`config.mk`:
```
export PLATFORM = asap7
export DESIGN_NAME = input_debouncer
export DESIGN_NICKNAME = d
export VERILOG_FILES = /design/src/rtl/input_debouncer_pkg.sv /design/src/rtl/debounce_channel.sv /design/src/rtl/input_debouncer.sv
export SDC_FILE = /design/constraint.sdc
export NUM_CORES = 1
export LEC_CHECK = 0
export BUFFER_PORTS_ARGS = -buffer_cell BUFx4_ASAP7_75t_R
export CAP_MARGIN = 20
export CORE_MARGIN = 1
export CORE_UTILIZATION = 50
export CORNER = BC
export CTS_CLUSTER_SIZE = 20
export DETAILED_ROUTE_END_ITERATION = 12
export PLACE_DENSITY = 0.72
export SLEW_MARGIN = 10
export SYNTH_ARGS = -nofsm -noshare
export SYNTH_HDL_FRONTEND = slang
export SYNTH_SLANG_ARGS = --single-unit
export TNS_END_PERCENT = 10
```
`constraint.sdc`:
```
# times in ps, capacitances in fF
create_clock -name clk -period 149 [get_ports clk]
set_input_delay 14.9 -clock clk [delete_from_list [all_inputs] [get_ports clk]]
set_output_delay 14.9 -clock clk [all_outputs]
set_load 10 [all_outputs]
```
`src/rtl/input_debouncer_pkg.sv`:
```
// Shared defaults and channel indices for the switch-input debouncer.
package input_debouncer_pkg;
   localparam int DEF_SYNC_STAGES     = 2;
   localparam int DEF_DEBOUNCE_CYCLES = 16;

   localparam int CH_A = 0;
   localparam int CH_B = 1;
   localparam int CH_C = 2;
endpackage

```
`src/rtl/debounce_channel.sv`:
```
// One debounced channel: synchronizer, stability counter, clean level and
// optional edge pulses (built only with INPUT_DEBOUNCER_EDGE_EN defined).
module debounce_channel
   import input_debouncer_pkg::*;
#(
   parameter int SYNC_STAGES     = DEF_SYNC_STAGES,
   parameter int DEBOUNCE_CYCLES = DEF_DEBOUNCE_CYCLES
) (
   input  logic clk,
   input  logic rst,
   input  logic ena,
   input  logic raw_in,
   output logic clean_out,
   output logic rise_out,
   output logic fall_out
);
   localparam int CNT_W = $clog2(DEBOUNCE_CYCLES + 1);
   localparam logic [CNT_W-1:0] CNT_MAX = CNT_W'(DEBOUNCE_CYCLES - 1);

   logic [SYNC_STAGES-1:0] sync_q, sync_d;
   logic [CNT_W-1:0]       cnt_q, cnt_d;
   logic                   clean_q, clean_d;
   logic                   sync_bit;

   always_comb begin
      sync_bit = sync_q[SYNC_STAGES-1];
      sync_d   = {sync_q[SYNC_STAGES-2:0], raw_in};
      cnt_d    = '0;
      clean_d  = clean_q;
      // Counter only runs while the synced level disagrees with the clean level.
      if (ena && (sync_bit != clean_q)) begin
         if (cnt_q == CNT_MAX) begin
            clean_d = sync_bit;
         end else begin
            cnt_d = cnt_q + 1'b1;
         end
      end
   end

   always_ff @(posedge clk) begin
      if (rst) begin
         sync_q  <= '0;
         cnt_q   <= '0;
         clean_q <= 1'b0;
      end else begin
         sync_q  <= sync_d;
         cnt_q   <= cnt_d;
         clean_q <= clean_d;
      end
   end

   assign clean_out = clean_q;

`ifdef INPUT_DEBOUNCER_EDGE_EN
   logic rise_q, fall_q;

   always_ff @(posedge clk) begin
      if (rst) begin
         rise_q <= 1'b0;
         fall_q <= 1'b0;
      end else begin
         rise_q <= clean_d & ~clean_q;
         fall_q <= ~clean_d & clean_q;
      end
   end

   assign rise_out = rise_q;
   assign fall_out = fall_q;
`else
   assign rise_out = 1'b0;
   assign fall_out = 1'b0;
`endif
endmodule

```
`src/rtl/input_debouncer.sv`:
```
// Debouncer front end for ui_in[2:0]: fans out per-channel debouncers and
// reduces edge pulses to changed_out (pulses need INPUT_DEBOUNCER_EDGE_EN).
module input_debouncer
   import input_debouncer_pkg::*;
#(
   parameter int CHANNELS        = 3,
   parameter int SYNC_STAGES     = DEF_SYNC_STAGES,
   parameter int DEBOUNCE_CYCLES = DEF_DEBOUNCE_CYCLES
) (
   input  logic                clk,
   input  logic                rst,
   input  logic                ena,
   input  logic [CHANNELS-1:0] raw_in,
   output logic [CHANNELS-1:0] clean_out,
   output logic [CHANNELS-1:0] rise_out,
   output logic [CHANNELS-1:0] fall_out,
   output logic                changed_out
);
   for (genvar i = 0; i < CHANNELS; i++) begin : g_ch
      debounce_channel #(
         .SYNC_STAGES     (SYNC_STAGES),
         .DEBOUNCE_CYCLES (DEBOUNCE_CYCLES)
      ) u_ch (
         .clk       (clk),
         .rst       (rst),
         .ena       (ena),
         .raw_in    (raw_in[i]),
         .clean_out (clean_out[i]),
         .rise_out  (rise_out[i]),
         .fall_out  (fall_out[i])
      );
   end

`ifdef INPUT_DEBOUNCER_EDGE_EN
   assign changed_out = |{rise_out, fall_out};
`else
   assign changed_out = 1'b0;
`endif
endmodule

```
# == After elaboration in Yosys (flattened, before gate mapping) ==
# Cells that the tools add are included.
# totals
wordCells,30
regBits,24
output_inout_bits,10
# classes
bitwise_logic,3
add_sub_neg,3
n_reduce_logical,9
n_eq_ne,6
# op_table
op,count
$add A5 B1 Y5 const B,3
$eq A5 B4 Y1 const B,3
$reduce_or A3 Y1,3
$reduce_and A2 Y1,3
$logic_and A1 B1 Y1,3
$ne A1 B1 Y1,3
$not A1 Y1,3

# == Depth between registers and ports, before layout ==
# depth
ltp_word,4
mapped_depth,4
depth_no_buf,3

# == Modules after synthesis ==
# Synthesis repeated with hierarchy kept, for this count alone.
# unflattened
cells_unflattened,101
area_unflattened_um2,13.807
# by_module_without_submodules
module,instances,area_per_inst_um2,cells_per_inst,seq_area_each_um2
debounce_channel,3,4.564,33,2.333
input_debouncer,1,0.117,2,0.000

# == Worst setup path before layout ==
# OpenSTA, ideal clock, no wires.
# synth_timing
path_type,register -> register
start,register g_ch[1].u_ch.cnt_q[0]
end,register g_ch[1].u_ch.clean_q
arrival_ps,113.0
stages_incl_launch_ff,4
period_less_slack_ps,128.2
n_path_buf,0
path_slack_ps,20.8
path_cell_list,DFFHQNx1 OR4x1 OAI21x1 AND3x2
# synth_via
elab_chain_cells,2
# synth_rtl
element,line_no,rtl
from (decl),debounce_channel.sv:21,"logic [CNT_W-1:0] cnt_q, cnt_d;"
from (signal assigned),debounce_channel.sv:47,cnt_q <= cnt_d;
$eq A5 B4 Y1,debounce_channel.sv:32,if (cnt_q == CNT_MAX) begin
$reduce_and A2 Y1 (no source line),-,
to (signal assigned),debounce_channel.sv:48,clean_q <= clean_d;
to (decl),debounce_channel.sv:22,"logic clean_q, clean_d;"
# Every way passes these cells.
# A chain may end at the register's enable or synchronous reset.

# == Final worst setup path ==
# layout_timing
start,register g_ch[1].u_ch.clean_q
end,output clean_out[1]
# layout_lines
element,line_no,rtl
to (decl),input_debouncer.sv:14,"output logic [CHANNELS-1:0] clean_out,"
# No word-level cell between the ends.

==> impl_metrics.json <==
{
  "track_usage": 0.0479,
  "netlist-cell-type-count": 15,
  "seq_power_share": 0.621,
  "async_flop_share": 0,
  "viasPerCell": 4.95,
  "cts_tree": "done",
  "maxCapViolCount": 0,
  "rows": 19,
  "synth_warnings": 1,
  "synth.cells.most_frequent": "DFFHQNx1, AND3x1, BUFx2, AND2x2, INVx1",
  "min_period_ps": 139,
  "syn_area_um2": 13.8,
  "required_ps": 134,
  "placed_area_um2": 15.5,
  "maxSlewViolCount": 0,
  "grt_pass1_wl_um": 311,
  "grt_overflow_total": 0,
  "slowest_stage": "DFFHQNx1",
  "setup_tns_ps": 0,
  "path_max_fanout": 3,
  "drt_iter0_markers": 10,
  "hold_ws_ps": 4.66,
  "clk_pin_slew_ps": 29,
  "place_inst": 145,
  "max-clock-path-buffers": 2,
  "synthToLayoutAreaGrowth_pct": 17.7,
  "fmax_ghz": 7.21,
  "layout-drive-gt1-share": 0.319,
  "ys.flop_type": "DFFHQNx1",
  "swShare": 0.245,
  "ctsRootBufferMaster": "BUFx2",
  "maxSlewHeadroom": 0.890,
  "die_w_um": 7.25,
  "drt_wl_total_um": 181,
  "cp-endpoint": "clean_out[1]",
  "final_cells": 154,
  "core_um2": 26.6,
  "vias": 763,
  "p_int_uw": 300,
  "worst-r2r-setup-slack_ps": 20,
  "finClkSkew_ps": 3.65,
  "die_h_um": 7.25,
  "die_area_um2": 52.5,
  "cp_num_buf_inv": 2,
  "end_kind": "output pin",
  "hold_viol": 0,
  "cp.depth": 2,
  "path_class": "register to output pin",
  "setup_viol": 0,
  "reg2reg_from": "g_ch[2].u_ch.cnt_q[0]",
  "firstDrtPassIters": 2,
  "clock_power_share": 0.291,
  "grt_max_degree": 14,
  "rsz0062_at_grt": "false",
  "r2r_end": "g_ch[2].u_ch.clean_out",
  "clock-sinks": 24,
  "fin_nets": 123,
  "ant_nets": 0,
  "start_util": 0.518,
  "io_buffers": 8,
  "leakage_nw": 9.54,
  "dp_hpwl_um": 145,
  "syn_inst": 100,
  "startpoint": "g_ch[1].u_ch.clean_out",
  "gp_congestion": 0.492,
  "power.switching_uw": 97.0,
  "synth_seq_cells": 24,
  "post_synth.cell_area_avg_um2": 0.138,
  "critPathTopFamily": "flip-flops",
  "path_cells": "INVx1, BUFx4",
  "antenna_cells": 0,
  "grt_pass1_vias": 788,
  "drt-wirelength-per-cell_um": 1.18,
  "status": "complete, no violations",
  "yosysMostFrequentCell": "DFFHQNx1",
  "ys_seq_area_frac": 0.508,
  "start_kind": "register",
  "synth_top_area_cell": "DFFHQNx1",
  "fin_crit_sh": 0.931,
  "clock_latency_ps": 36,
  "crit_arrival_ps": 124,
  "drcViolationCount": 0,
  "netlist.area_leader.share": 0.508,
  "hp-class": "input pin to register",
  "htreeDepth": 1,
  "r2r_cells": 3,
  "cellPowerDensity_nw_per_um2": 24500,
  "netlist_top_cells_area": "DFFHQNx1, AND3x1, BUFx2",
  "fin_area_um2": 16.2,
  "ir_drop_uv": 9860,
  "worstMarginPinSlew_ps": 35.2,
  "setup_ws_ps": 10.3,
  "post-place-ws_ps": 17.1,
  "cts_buffers": 3,
  "max_stage_delay_ps": 51,
  "io_pins": 16,
  "p_comb_frac": 0.087
}
## power by group through the flow
stage	registers (mW)	clock network, mW	logic, mW
6_report	0.246	0.115	0.0347
5_1_grt	0.247	0.123	0.0359
4_1_cts	0.246	0.117	0.0341
3_5_place_dp	0.256	0	0.0318
3_3_place_gp	0.256	0	0.0314
2_1_floorplan	0.256	0	0.0291
## worst min path at each step
stage	start	to	cells past startpoint
6_report	raw_in[1]	g_ch[1].u_ch.sync_q[0]	3
5_1_grt	raw_in[1]	g_ch[1].u_ch.sync_q[0]	3
4_1_cts	rst	g_ch[1].u_ch.sync_q[1]	3
3_5_place_dp	rst	g_ch[2].u_ch.sync_q[1]	2
3_3_place_gp	rst	g_ch[2].u_ch.sync_q[1]	2
2_1_floorplan	rst	g_ch[0].u_ch.sync_q[1]	1
## metal layers
| metal | GRT usage | wire length, µm | part of all wire |
|---|---|---|---|
| M2 | 0.0840 | 65 | 0.36 |
| M3 | 0.102 | 94 | 0.52 |
| M4 | 0.0268 | 14 | 0.077 |
| M5 | 0.0224 | 6 | 0.033 |
| M6 | 0 | 0 | 0 |
| M7 | 0 | 0 | 0 |
## kinds of logic (layout without fill, tap and decap cells)
group | after synthesis | count (layout) | synth area share
DFF | 24 | 24 | 0.508
xor gates and xnor gates | 6 | 6 | 0.0731
buffers and inverters | 21 | 31 | 0.0911
other | 1 | 7 | 0.00318
AOI/OAI and AO/OA | 6 | 6 | 0.0508
and+or+nand+nor | 42 | 42 | 0.273
## metrics by stage
| step | util | power, mW |
|---|---|---|
| 3_5_place_dp | 0.583 | 0.288 |
| 2_1_floorplan | - | 0.285 |
| 5_1_grt | 0.609 | 0.406 |
| 6_report | 0.609 | 0.396 |
| 4_1_cts | 0.606 | 0.398 |
| 3_3_place_gp | 0.583 | 0.287 |
## sequential cells by signal, indices dropped and copies added, names as in the netlist
signal / count
g_ch.u_ch.clean_out: 3
g_ch.u_ch.cnt_q: 15
g_ch.u_ch.sync_q: 6
## final cells by class
cell class | instances | area, µm²
fillers | 148 | 10.4
tie cells | 7 | 0.306
multi-input cells | 54 | 5.47
repair buffers | 17 | 1.53
clock buffers | 4 | 0.335
inverters | 10 | 0.452
well taps | 38 | 1.11
flip-flops and latches | 24 | 7.00
## what timing repair did
item	CTS	global route
setup buffers	0	0
hold buffers	4	1
endpoints found under the hold margin	6	3
gates resized for setup	0	0
## worst register-to-register path, delay by kind of cell, from the launching register on
kind	cells	stage delay (ps)
AO/OA/AOI/OAI	1	13
AND/OR/NAND/NOR	2	59
flip-flops	1	52
## placed cells by master (no fill, tap or decap), drive strengths merged
master	netlist	routed
OAI21	6	6
NOR2	3	3
OR3	6	6
XOR2	6	6
AND3	15	15
INV	10	10
AND2	9	9
TIELO	1	7
OR4	3	3
BUF	11	21
DFFHQN	24	24
NAND2	6	6
(Power assumes the default switching activity.)
